`src/rtl/wiegand_pkg.sv`:
```
// rtl/wiegand_pkg.sv - shared types and default timing for the Wiegand receive path
package wiegand_pkg;

    typedef enum logic [1:0] {
        IDLE      = 2'd0,
        LOW       = 2'd1,
        WAIT_HIGH = 2'd2,
        ERR       = 2'd3
    } wg_state_t;

    // Lane index doubles as the decoded bit value: wil[0] low is a 0, wil[1] low is a 1.
    typedef enum logic {
        LANE_ZERO = 1'b0,
        LANE_ONE  = 1'b1
    } wg_lane_t;

    localparam int WG_FILT_LEN  = 3;
    localparam int WG_MIN_PULSE = 20;
    localparam int WG_MAX_PULSE = 200;
    localparam int WG_FRAME_GAP = 5000;
    localparam int WG_CNT_W     = 13;
    localparam int WG_BITS_W    = 6;

endpackage

```
`src/rtl/wiegand_line_frontend_if.sv`:
```
// rtl/wiegand_line_frontend_if.sv - pin, enable and strobe bundle of the Wiegand front end
interface wiegand_line_frontend_if;
    import wiegand_pkg::*;

    logic [1:0]           wil;
    logic                 enable;
    logic                 bit_vld;
    logic                 bit_val;
    logic                 frame_end;
    logic [WG_BITS_W-1:0] frame_bits;
    logic                 err_pulse;
    logic                 err_both;
    logic                 line_idle;

    // master: the front end itself; slave: pins/config source and strobe consumer
    modport master (
        input  wil, enable,
        output bit_vld, bit_val, frame_end, frame_bits, err_pulse, err_both, line_idle
    );

    modport slave (
        output wil, enable,
        input  bit_vld, bit_val, frame_end, frame_bits, err_pulse, err_both, line_idle
    );

endinterface

```
`src/rtl/wil_glitch_filter.sv`:
```
// rtl/wil_glitch_filter.sv - two-flop synchroniser plus run-length glitch filter for one line
module wil_glitch_filter #(
    parameter int FILT_LEN = 3
) (
    input  logic clk,
    input  logic nReset,
    input  logic raw,
    output logic level,
    output logic fell
);

    localparam int RUN_W = $clog2(FILT_LEN + 1);

    logic [1:0]       sync;
    logic [RUN_W-1:0] run;

    // Level flips only after FILT_LEN consecutive differing samples; fell marks a 1->0 flip.
    always_ff @(posedge clk or negedge nReset) begin
        if (!nReset) begin
            sync  <= 2'b11;
            level <= 1'b1;
            fell  <= 1'b0;
            run   <= '0;
        end else begin
            sync <= {sync[0], raw};
            fell <= 1'b0;
            if (sync[1] == level) begin
                run <= '0;
            end else if (run == RUN_W'(FILT_LEN - 1)) begin
                run   <= '0;
                level <= sync[1];
                fell  <= ~sync[1];
            end else begin
                run <= run + 1'b1;
            end
        end
    end

endmodule

```
`src/rtl/wiegand_line_frontend.sv`:
```
// rtl/wiegand_line_frontend.sv - Wiegand pulse classifier producing bit, frame and error strobes
module wiegand_line_frontend
    import wiegand_pkg::*;
#(
    parameter int FILT_LEN  = WG_FILT_LEN,
    parameter int MIN_PULSE = WG_MIN_PULSE,
    parameter int MAX_PULSE = WG_MAX_PULSE,
    parameter int FRAME_GAP = WG_FRAME_GAP,
    parameter int CNT_W     = WG_CNT_W
) (
    input  logic                    clk,
    input  logic                    nReset,
    wiegand_line_frontend_if.master wif
);

    logic [1:0]           lvl;
    logic [1:0]           fell;
    wg_state_t            state;
    wg_lane_t             lane;
    logic [CNT_W-1:0]     width;
    logic [CNT_W-1:0]     gap;
    logic [WG_BITS_W-1:0] bit_cnt;
    logic                 bit_vld_q, bit_val_q, frame_end_q, err_pulse_q, err_both_q;
    logic [WG_BITS_W-1:0] frame_bits_q;

    logic             lane_idx;
    logic             lane_lvl;
    logic             other_lvl;
    logic [CNT_W-1:0] width_inc;

    wil_glitch_filter #(.FILT_LEN(FILT_LEN)) u_filt0 (
        .clk(clk), .nReset(nReset), .raw(wif.wil[0]), .level(lvl[0]), .fell(fell[0])
    );

    wil_glitch_filter #(.FILT_LEN(FILT_LEN)) u_filt1 (
        .clk(clk), .nReset(nReset), .raw(wif.wil[1]), .level(lvl[1]), .fell(fell[1])
    );

    assign lane_idx  = lane;
    assign lane_lvl  = lvl[lane_idx];
    assign other_lvl = lvl[!lane_idx];
    // Width including the current cycle, so a pin pulse of N cycles classifies as N.
    assign width_inc = width + 1'b1;

    // Pulse FSM, bit counting and frame-gap tracking; all strobes registered and one cycle wide.
    always_ff @(posedge clk or negedge nReset) begin
        if (!nReset) begin
            state        <= IDLE;
            lane         <= LANE_ZERO;
            width        <= '0;
            gap          <= '0;
            bit_cnt      <= '0;
            bit_vld_q    <= 1'b0;
            bit_val_q    <= 1'b0;
            frame_end_q  <= 1'b0;
            frame_bits_q <= '0;
            err_pulse_q  <= 1'b0;
            err_both_q   <= 1'b0;
        end else begin
            bit_vld_q   <= 1'b0;
            frame_end_q <= 1'b0;
            err_pulse_q <= 1'b0;
            err_both_q  <= 1'b0;
            if (!wif.enable) begin
                state   <= IDLE;
                bit_cnt <= '0;
                gap     <= '0;
            end else begin
                if (|fell) begin
                    gap <= '0;
                end else if (state == IDLE && gap != CNT_W'(FRAME_GAP)) begin
                    gap <= gap + 1'b1;
                end

                case (state)
                    IDLE: begin
                        if (&fell) begin
                            state      <= ERR;
                            err_both_q <= 1'b1;
                        end else if (|fell) begin
                            state <= LOW;
                            lane  <= fell[1] ? LANE_ONE : LANE_ZERO;
                            width <= '0;
                        end
                    end
                    LOW: begin
                        width <= width_inc;
                        if (!other_lvl) begin
                            state      <= ERR;
                            err_both_q <= 1'b1;
                        end else if (lane_lvl) begin
                            state <= IDLE;
                            if (width_inc >= CNT_W'(MIN_PULSE) && width_inc <= CNT_W'(MAX_PULSE)) begin
                                bit_vld_q <= 1'b1;
                                bit_val_q <= lane_idx;
                                if (bit_cnt != '1) begin
                                    bit_cnt <= bit_cnt + 1'b1;
                                end
                            end else begin
                                err_pulse_q <= 1'b1;
                            end
                        end else if (width_inc == CNT_W'(MAX_PULSE + 1)) begin
                            state       <= WAIT_HIGH;
                            err_pulse_q <= 1'b1;
                        end
                    end
                    WAIT_HIGH, ERR: begin
                        if (&lvl) begin
                            state <= IDLE;
                        end
                    end
                    default: state <= IDLE;
                endcase

                // Clearing the count stops a repeat strobe while the gap counter holds.
                if (gap == CNT_W'(FRAME_GAP) && bit_cnt != '0) begin
                    frame_end_q  <= 1'b1;
                    frame_bits_q <= bit_cnt;
                    bit_cnt      <= '0;
                end
            end
        end
    end

    assign wif.bit_vld    = bit_vld_q;
    assign wif.bit_val    = bit_val_q;
    assign wif.frame_end  = frame_end_q;
    assign wif.frame_bits = frame_bits_q;
    assign wif.err_pulse  = err_pulse_q;
    assign wif.err_both   = err_both_q;
    assign wif.line_idle  = (state == IDLE) && lvl[0] && lvl[1];

endmodule
```
`src/flat_wrapper.sv`:
```
// flat-port wrapper written by rule: the top's interface ports become plain ports
module wiegand_line_frontend_flat import wiegand_pkg::*;
#(
    parameter int FILT_LEN  = WG_FILT_LEN,
    parameter int MIN_PULSE = WG_MIN_PULSE,
    parameter int MAX_PULSE = WG_MAX_PULSE,
    parameter int FRAME_GAP = WG_FRAME_GAP,
    parameter int CNT_W     = WG_CNT_W
)
  (clk, nReset, wif_wil, wif_enable, wif_bit_vld, wif_bit_val, wif_frame_end, wif_frame_bits, wif_err_pulse, wif_err_both, wif_line_idle);
  wiegand_line_frontend_if wif_i ();
  input  logic clk;
  input  logic nReset;
  input wire logic [$bits(wif_i.wil)-1:0] wif_wil;
  input wire logic [$bits(wif_i.enable)-1:0] wif_enable;
  output wire logic [$bits(wif_i.bit_vld)-1:0] wif_bit_vld;
  output wire logic [$bits(wif_i.bit_val)-1:0] wif_bit_val;
  output wire logic [$bits(wif_i.frame_end)-1:0] wif_frame_end;
  output wire logic [$bits(wif_i.frame_bits)-1:0] wif_frame_bits;
  output wire logic [$bits(wif_i.err_pulse)-1:0] wif_err_pulse;
  output wire logic [$bits(wif_i.err_both)-1:0] wif_err_both;
  output wire logic [$bits(wif_i.line_idle)-1:0] wif_line_idle;
  assign wif_i.wil = wif_wil;
  assign wif_i.enable = wif_enable;
  assign wif_bit_vld = wif_i.bit_vld;
  assign wif_bit_val = wif_i.bit_val;
  assign wif_frame_end = wif_i.frame_end;
  assign wif_frame_bits = wif_i.frame_bits;
  assign wif_err_pulse = wif_i.err_pulse;
  assign wif_err_both = wif_i.err_both;
  assign wif_line_idle = wif_i.line_idle;
  wiegand_line_frontend #(.FILT_LEN(FILT_LEN), .MIN_PULSE(MIN_PULSE), .MAX_PULSE(MAX_PULSE), .FRAME_GAP(FRAME_GAP), .CNT_W(CNT_W)) u_core (.clk(clk), .nReset(nReset), .wif(wif_i));
endmodule
```
`config.mk`:
```
export PLATFORM = ihp-sg13g2
export DESIGN_NAME = wiegand_line_frontend_flat
export DESIGN_NICKNAME = d
export VERILOG_FILES = /design/src/rtl/wiegand_pkg.sv /design/src/rtl/wiegand_line_frontend_if.sv /design/src/rtl/wil_glitch_filter.sv /design/src/rtl/wiegand_line_frontend.sv /design/src/flat_wrapper.sv
export SDC_FILE = /design/constraint.sdc
export NUM_CORES = 1
export LEC_CHECK = 0
export ABC_AREA = 1
export BUFFER_PORTS_ARGS = -buffer_cell sg13g2_buf_2
export CORE_ASPECT_RATIO = 1.75
export CORE_UTILIZATION = 50
export CTS_BUF_LIST = sg13g2_buf_4 sg13g2_buf_8 sg13g2_buf_16
export CTS_CLUSTER_SIZE = 5
export DETAILED_ROUTE_END_ITERATION = 6
export GPL_TIMING_DRIVEN = 1
export PLACE_DENSITY = 0.67
export SYNTH_ARGS = -nofsm -noshare
export SYNTH_HDL_FRONTEND = slang
export SYNTH_SLANG_ARGS = --single-unit
```
`constraint.sdc`:
```
create_clock -name clk -period 3.5 [get_ports clk]
set_input_delay 0.7 -clock clk [delete_from_list [all_inputs] [get_ports clk]]
set_output_delay 0.7 -clock clk [all_outputs]
set_load 0.02 [all_outputs]
```
==> results of run 1 <==
power breakdown:
part | switching [mW] | internal (mW)
clock network | 0.243 | 0.701
registers | 0.0689 | 1.08
logic | 0.252 | 0.143
total | 0.564 | 1.93
per-stage QoR:
step	power, mW	cell area (um2)	setup slack, ps
floorplan	1.440	5051	1938
global placement	1.553	5269	1635
detailed placement	1.561	5269	1594
CTS	2.515	6042	1612
global route	2.621	6042	1387
finish	2.492	6042	1622
logic make-up (layout without fill, tap and decap cells):
kind of cell,count (synthesis),count (layout)
simple gates,168,168
buf+inv,52,101
compound gates,38,38
flops,58,58
mux,1,1
xor+xnor,11,11
synthesized netlist by cell type, types with 2 or more instances:
cell / number / area share, %
nand3_1: 15 / 2.7
xnor2_1: 10 / 2.9
nor3_1: 21 / 3.8
o21ai_1: 23 / 4.1
nand2_1: 48 / 6.9
nand4_1: 10 / 2.2
nor3_2: 2 / 0.65
nand2_2: 3 / 0.65
nand2b_1: 3 / 0.54
dfrbpq_1: 58 / 56
a21oi_1: 14 / 2.5
buf_1: 3 / 0.43
nor2_1: 51 / 7.3
inv_1: 48 / 5.2
nor2_2: 2 / 0.43
nor2b_1: 9 / 1.6
layer usage:
metal / track usage [%] / routed length [um]
Metal5: 0 / 0
Metal4: 0 / 216
Metal3: 8.601 / 2681
Metal2: 17.66 / 4493
worst max-delay path by stage:
stage	startpoint	to	slack (ps)	cells after the start
after floorplan	wif_enable	u_core.state[0]	1940	8
after global placement	wif_enable	u_core.state[0]	1640	10
after detailed placement	wif_enable	u_core.state[0]	1590	10
after CTS	u_core.width[0]	u_core.bit_cnt[3]	1610	12
after global routing	u_core.width[0]	u_core.bit_cnt[3]	1390	13
final	u_core.width[0]	u_core.bit_cnt[3]	1620	13
cell type report:
class | count | area [um2] | share of cell area, %
Sequential cell | 58 | 2841 | 47.03
Multi-Input combinational cell | 218 | 1920 | 31.77
Clock buffer | 17 | 740.3 | 12.25
Inverter | 49 | 268.5 | 4.444
Timing Repair Buffer | 29 | 239.5 | 3.964
Clock inverter | 6 | 32.66 | 0.5405
layout by cell type (no fill, tap or decap), drive strengths merged:
master and count:
a21oi 14, a22oi 1, and2 1, and3 1
buf 46, dfrbpq 58, inv 55, mux2 1
nand2 51, nand2b 3, nand3 15, nand4 10
nor2 53, nor2b 10, nor3 23, nor4 1
o21ai 23, xnor2 10, xor2 1
registers in the layout (all words and copies together), names as in the netlist, 2 cells and up:
name,cells
u_core.u_filt1.run,2
u_core.state,2
u_core.u_filt1.sync,2
u_core.u_filt0.sync,2
u_core.u_filt0.run,2
u_core.wif.frame_bits,6
u_core.bit_cnt,6
u_core.gap,13
u_core.width,13
critical path: cells and delay by family (launching register included):
kind            cells  cell delay (ps)
simple gates       11             1290
flops               1              190
buf+inv             1              160
compound gates      1              110
==> impl_metrics.csv, run 1 <==
group,metric,value,unit
die,die_y,168.0,um
drt,num_vias,2143,
run,cap_violations,0,
drt,avgViaCountPerCell,5.684,
critical_path,critPathKind,"flip-flop to flip-flop",
global_route,grt_pass1_wl,12.84,mm
drt,drt_iter0_markers,117,
placed_design,placedCellCount,354,
drt,wl_per_cell,19.60,um
die,rows,34,
clock_network,cts_buffers,17,
power,leakagePower,264.8,nW
synth,synth_xor_area_share,3.161,%
synth,synth_area_per_cell,15.40,um2
die,die_w,111.0,um
clock_network,hold_buffers,0,
die,core,9685,um2
clock_network,cts_resized,0,
synth,synth_comb_area_leader,"simple AND/OR/NAND/NOR gates",
outcome,violations,"fanout limit",
synth,netlist_area,5051,um2
cells_and_area,nets,378,
clock_network,root_buffer,"buf_4",
die,die_area,18640,um2
global_route,grt_max_degree,17,
timing,rsz0062_at_grt,"no",
synth,yosys.area_share.simple,27.62,%
critical_path,r2r_cells,13,
critical_path,max_stage_delay,270,ps
min_path,hold_class,"flip-flop to flip-flop",
min_path,min_to,"u_core.u_filt1.sync[1]",
synth,synth_cell_types,24,
timing,final_hold_viol_count,0,
global_route,grt_overflow,0,
synth,synthesis.nets,333,
timing,max-slew-margin-rel,84.97,%
cells_and_area,drive_above_1_share,11.14,%
timing,setup-tns-final,0,ps
power,p_per_area,412.4,nW/um2
synth,synthFlopType,"dfrbpq_1",
power,ir_drop,0.003489,V
synth,seq_area_frac_synth,56.25,%
cells_and_area,finalNonFillerCells,377,
critical_path,critPathSlowestCell,"nand4_1",
placed_design,hpwl,5.708,mm
drt,first_pass_iters,4,
critical_path,cp-start-kind,"flip-flop",
critical_path,rr_startpoint,"u_core.width[0]",
critical_path,endpoint_kind,"flip-flop",
placed_design,place.port_buffers,16,
clock_network,clockBufferDepth,2,
timing,max_freq,0.5326,GHz
critical_path,worstPathRequired,3830,ps
drt,ant_nets,0,
clock_network,postCtsSetupRepairBufs,0,
timing,holdWs,194.4,ps
synth,synthMuxAreaShare,0.3592,%
critical_path,crit_chain,"nand2_2 -> nor3_2 -> nand4_1 -> nor2_2 -> nand3_1 -> a21oi_1 -> nand2_1 -> nor2_2 -> nand2_2 -> nor2b_2 -> buf_1 -> nand4_1 -> nand2_1",
synth,yosys_warnings,1,
cells_and_area,area_growth,19.61,%
critical_path,worstReg2RegEnd,"u_core.bit_cnt[3]",
critical_path,critPathArrivalTime,2210,ps
timing,finalCriticalPeriod,1878,ps
clock_network,clkTransAtPathRegs,30,ps
global_route,antenna_found_initial,0,
critical_path,cp_max_fo,7,
synth,ys_ff_latch,58,
cells_and_area,num_antenna_cells,0,
critical_path,reg2reg_slack,1620,ps
clock_network,worstSkewPairLatency,450,ps
synth,synth_compound_area_share,6.860,%
timing,finClkSkew,3.572,ps
clock_network,cts_tree,"done",
global_route,grt_usage,6.292,%
cells_and_area,utilization,62.38,%
clock_network,cts.sink_count,58,
min_path,hold_depth,0,
timing,drv_fanout,1,
timing,fin_crit_sh,53.65,%
synth,syn_inst,328,
cells_and_area,num-fill-cells,500,
timing,slew_violations,0,
placed_design,finalWeightedCongestion,0.4564,
drt,totalWireLength,7.390,mm
drt,drc_errors,0,
min_path,worstHoldStart,"u_core.u_filt1.sync[0]",
timing,worst_pin_slew,376.9,ps
global_route,grt_pass1_vias,2157,
die,pin_count,17,
clock_network,cts.htree.levels,4,
outcome,status,"finished, violations left",
die,tap-cell-count,0,
timing,setup_violations,0,
die,initial_utilization,52.15,%
(Power assumes the default switching activity.)
==> run 2, diff against run 1 <==
Settings changed: PLACE_DENSITY 0.67 to 0.7.
Clock period 3.5 ns to 1.7 ns, I/O delays scaled along.
==> run 2 against run 1 <==
The run still ends with fanout limit unresolved. Core utilization is 2.3 points higher. Worst setup slack worse by 1600 ps. Non-clock buffer count up 22. Routed wire length up 4.4%. Total power grew 110%. Critical path depth up 1. Via count rose by 4.4%. Largest cell class unchanged.
==> impl_metrics.csv, run 2 (same netlist as run 1, synthesis figures left out) <==
group,metric,value,unit
global_route,grt_pass1_vias,2212,
die,pin_count,17,
global_route,grt_overflow,0,
cells_and_area,nets,400,
drt,drc_errors,0,
cells_and_area,largestRegisters,"u_core.gap: 13 flops, u_core.width: 13 flops",
cells_and_area,finalNonFillerCells,399,
power,ir_drop,0.01230,V
clock_network,cts_tree,"done",
placed_design,finalWeightedCongestion,0.4545,
timing,final_hold_viol_count,0,
placed_design,placedCellCount,368,
drt,ant_nets,0,
cells_and_area,num_antenna_cells,0,
die,die_w,111.0,um
drt,totalWireLength,7.717,mm
power,seqPwrFrac,45.5,%
power,p_per_area,836.2,nW/um2
clock_network,worstSkewPairLatency,460,ps
run,cap_violations,0,
timing,setup_violations,0,
die,die_area,18640,um2
global_route,grt_pass1_wl,13.02,mm
clock_network,clockBufferDepth,2,
global_route,grt_usage,6.513,%
cells_and_area,most-common-layout-cells,"dfrbpq_1, inv_1, nor2_1",
power,power,5.239,mW
die,tap-cell-count,0,
global_route,antenna_found_initial,0,
timing,slew_violations,0,
power,power_frac_comb,17.5,%
clock_network,cts.sink_count,58,
outcome,violations,"fanout limit",
critical_path,cp_max_fo,7,
timing,holdWs,98.27,ps
power,clkPwrFrac,37.0,%
placed_design,hpwl,5.932,mm
critical_path,worstPathRequired,2040,ps
clock_network,clkTransAtPathRegs,30,ps
drt,metal2Wirelength,4.771,mm
timing,finalCriticalPeriod,1655,ps
cells_and_area,drive_above_1_share,12.78,%
cells_and_area,area_growth,24.03,%
clock_network,cts.htree.levels,4,
power,switching_share,22.71,%
critical_path,critPathKind,"flip-flop to flip-flop",
timing,setup_slack,45.20,ps
cells_and_area,utilization,64.69,%
outcome,status,"finished, violations left",
drt,wl_per_cell,19.34,um
timing,finClkSkew,12.20,ps
die,die_y,168.0,um
drt,first_pass_iters,4,
timing,worst_pin_slew,328.0,ps
critical_path,critPathArrivalTime,1990,ps
cells_and_area,mostFrequentLayoutCell,"dfrbpq_1",
timing,max-slew-margin-rel,86.92,%
die,initial_utilization,52.15,%
placed_design,place.port_buffers,16,
drt,avgViaCountPerCell,5.607,
die,rows,34,
timing,fin_crit_sh,97.34,%
power,leakagePower,252.9,nW
critical_path,endpoint_kind,"flip-flop",
clock_network,cts_buffers,17,
global_route,grt_max_degree,17,
clock_network,root_buffer,"buf_4",
timing,rsz0062_at_grt,"yes",
power,switchingPower,1.190,mW
drt,dr_wl_metal3,2.740,mm
drt,drt_iter0_markers,70,
drt,route.metal4.wl,205,um
timing,max_freq,0.6043,GHz
placed_design,place_ws,88.24,ps
min_path,hold_class,"primary input to flip-flop",
die,core,9685,um2
power,intPower,4.049,mW
drt,num_vias,2237,
critical_path,cp-start-kind,"flip-flop",
timing,drv_fanout,1,
## run 2: cell count changes in the layout (fill, tap and decap cells not counted), sizes merged
| cell | change |
|---|---|
| dlygate4sd3 | +2 |
| buf | +20 |
## run 2: repair_timing
item,4_1_cts,5_1_grt
endpoints found under the setup margin,0,10
hold buffers,2,0
setup buffers,0,6
gates resized for setup,0,8
endpoints found under the hold margin,2,0
## run 2: path summary, 6_finish.rpt
check                                        from                endpoint  slack [ps]  depth (start not counted)
hold reg to reg            u_core.u_filt0.sync[0]  u_core.u_filt0.sync[1]         200                          0
setup reg to reg                  u_core.width[0]       u_core.bit_cnt[4]          50                         14
setup / recovery                  u_core.width[0]       u_core.bit_cnt[4]          50                         14
hold / removal                         wif_enable       u_core.bit_cnt[5]         100                          3
min in group asynchronous                  nReset           u_core.gap[5]         250                          2
max in group asynchronous                  nReset         u_core.width[9]        1150                          3
## run 2: per-stage QoR
stage,instance area (um2),TNS (ps)
after floorplan,5051,0
after global placement,5387,0
after detailed placement,5387,0
after CTS,6193,0
after global routing,6265,-494.3
final,6265,0
## run 2: power groups by stage
stage               sequential [mW]  combinational (mW)  clock, mW
finish                         2.38               0.917       1.94
global route                   2.41                1.04       2.05
CTS                            2.38               0.900       1.97
detailed placement             2.39               0.890          0
global placement               2.38               0.872          0
floorplan                      2.37               0.591          0
## run 2: critical path, stage by stage, from the launching register on
cell and delay, ps:
dfrbpq_1 190, nand2_2 80, nor3_2 90, nand4_1 140, buf_2 130, nor3_2 120, nand3_1 150, nand2_1 80
nand2_1 80, nor2_2 90, nand2_2 60, nor2b_2 100, buf_8 110, nand4_1 90, nand2_1 50
## run 2: layout make-up
type	instances	area, um2
fillers	497	3420
inverters	49	274.0
flip-flops and latches	58	2847
multi-input cells	218	1936
clock buffers	17	740.3
clock inverters	6	32.66
repair buffers	51	435.5
## run 2: per-layer routing
metal	part of all wire, %	global-route usage, %	up-vias
Metal5	0	0	-
Metal4	2.7	0	0
Metal3	36	8.814	52
Metal2	62	18.39	940
Metal1	-	-	1245
==> run 3, diff against run 2 <==
Settings changed: BUFFER_PORTS_ARGS -buffer_cell sg13g2_buf_2 to not set, DONT_BUFFER_PORTS set to 1, PLACE_DENSITY 0.7 to 0.68, SETUP_SLACK_MARGIN set to 0.15.
==> run 3 against run 2 <==
The flow still finishes with violations (fanout limit). Cell count fell by 6.3%. Via count fell by 1.2%. Die area did not move. Largest cell class unchanged.
==> impl_metrics.csv, run 3 (same netlist as run 1, synthesis figures left out) <==
group,metric,value,unit
critical_path,cp-start-kind,"flip-flop",
die,die_y,168.0,um
power,leakagePower,267.6,nW
power,power,5.282,mW
timing,final_hold_viol_count,0,
clock_network,cts.htree.levels,4,
drt,totalWireLength,8.017,mm
die,die_area,18640,um2
cells_and_area,area_growth,21.34,%
timing,rsz0062_at_grt,"yes",
global_route,grt_overflow,0,
critical_path,cp_max_fo,8,
cells_and_area,drive_above_1_share,11.50,%
placed_design,placed_area,5089,um2
timing,drv_fanout,4,
drt,drt_iter0_markers,114,
clock_network,cts.sink_count,58,
die,core,9685,um2
timing,max_freq,0.6326,GHz
power,p_per_area,861.9,nW/um2
global_route,antenna_found_initial,0,
min_path,hold_class,"primary input to flip-flop",
cells_and_area,utilization,63.28,%
cells_and_area,finalNonFillerCells,374,
drt,first_pass_iters,4,
clock_network,cts_tree,"done",
cells_and_area,multi_input_area,1960,um2
cells_and_area,finalInstanceArea,6129,um2
timing,slew_violations,0,
placed_design,placedCellCount,333,
critical_path,worstPathRequired,2030,ps
critical_path,critPathKind,"flip-flop to flip-flop",
clock_network,clkTransAtPathRegs,30,ps
die,initial_utilization,52.15,%
global_route,grt_max_degree,57,
die,die_w,111.0,um
critical_path,endpoint_kind,"flip-flop",
drt,avgViaCountPerCell,5.912,
run,cap_violations,0,
drt,wl_per_cell,21.44,um
drt,ant_nets,0,
die,pin_count,17,
timing,setup_violations,0,
die,tap-cell-count,0,
timing,setup-tns-final,0,ps
placed_design,finalWeightedCongestion,0.4567,
cells_and_area,regArea,2849,um2
drt,drc_errors,0,
power,ir_drop,0.009790,V
timing,finClkSkew,6.146,ps
global_route,grt_pass1_wl,12.98,mm
clock_network,worstSkewPairLatency,460,ps
placed_design,hpwl,5.330,mm
timing,max-slew-margin-rel,72.85,%
cells_and_area,most-common-layout-cells,"dfrbpq_1, inv_1, nor2_1",
cells_and_area,mostFrequentLayoutCell,"dfrbpq_1",
cells_and_area,largestRegisters,"u_core.gap: 13 flops, u_core.width: 13 flops",
clock_network,clockBufferDepth,2,
cells_and_area,nets,375,
cells_and_area,num_antenna_cells,0,
clock_network,root_buffer,"buf_4",
clock_network,cts_buffers,17,
critical_path,critPathArrivalTime,1910,ps
timing,worst_pin_slew,680.8,ps
outcome,status,"finished, violations left",
drt,num_vias,2211,
cells_and_area,num-fill-cells,463,
global_route,grt_pass1_vias,2112,
global_route,grt_usage,6.458,%
timing,finalCriticalPeriod,1581,ps
placed_design,place.port_buffers,0,
timing,fin_crit_sh,92.98,%
die,rows,34,
outcome,violations,"fanout limit",
[run 3: changes by cell type in the layout (fill, tap and decap cells not counted), moves of 2 or more]
| cell | before | now |
|---|---|---|
| buf_1 | 31 | 16 |
| buf_2 | 17 | 1 |
| dlygate4sd3_1 | 2 | 7 |
| nand2_1 | 47 | 44 |
| nor2_2 | 2 | 4 |
| nor2_1 | 51 | 49 |
| nand2_2 | 4 | 7 |
[run 3: where the power goes]
part | switching (mW) | internal, mW | total, mW
clock network | 0.506 | 1.45 | 1.95
logic | 0.557 | 0.370 | 0.927
registers | 0.164 | 2.24 | 2.40
[run 3: path summary, 6_finish.rpt]
path	startpoint	to	slack (ps)	cells after the start
setup / recovery	u_core.width[1]	u_core.bit_cnt[1]	120	13
hold / removal	wif_enable	u_core.state[1]	10	2
setup reg to reg	u_core.width[1]	u_core.bit_cnt[1]	120	13
hold reg to reg	u_core.u_filt0.sync[0]	u_core.u_filt0.sync[1]	190	0
max in group asynchronous	nReset	u_core.wif.frame_bits[1]	690	1
min in group asynchronous	nReset	u_core.gap[11]	400	1
[run 3: repair_timing]
action / in CTS / in global routing
resized for setup: 5 / 11
endpoints found under the hold margin: 6 / 25
pin swaps: 6 / 9
setup buffers: 6 / 5
endpoints found under the setup margin: 10 / 13
hold buffers: 4 / 3
[run 3: layer usage]
metal   wire length, um  global-route usage [%]  vias to the layer above
Metal1                -                       -                     1190
Metal2             4978                   19.30                      977
Metal3             2825                   7.923                       44
Metal4              214                       0                        0
Metal5                0                       0                        -
[run 3: cell type report]
type                    instances  share of cell area (%)
clock buffers                  17                   12.08
flip-flops and latches         58                   46.48
multi-input cells             218                   31.97
clock inverters                 6                  0.5329
inverters                      49                   4.411
repair buffers                 26                   4.529
[run 3: worst max-delay path, cell delays in order, from the launching register on]
cell and delay [ps]:
dfrbpq_2 190, nand2_2 60, nor3_2 90, nand4_1 120
buf_4 120, nor3_2 100, nand3_1 130, xnor2_1 150
nor2_2 100, nand2_2 60, nor2b_2 90, buf_8 100
nand4_1 90, nand2_1 50
[run 3: metrics by stage]
step | hold slack (ps) | worst slack, ps
after floorplan | 183.6 | 154.8
after global placement | 184.7 | 92.22
after detailed placement | 184.2 | 15.34
after CTS | 0.6937 | 122.1
after global routing | 8.761 | -27.14
final | 11.99 | 119.3
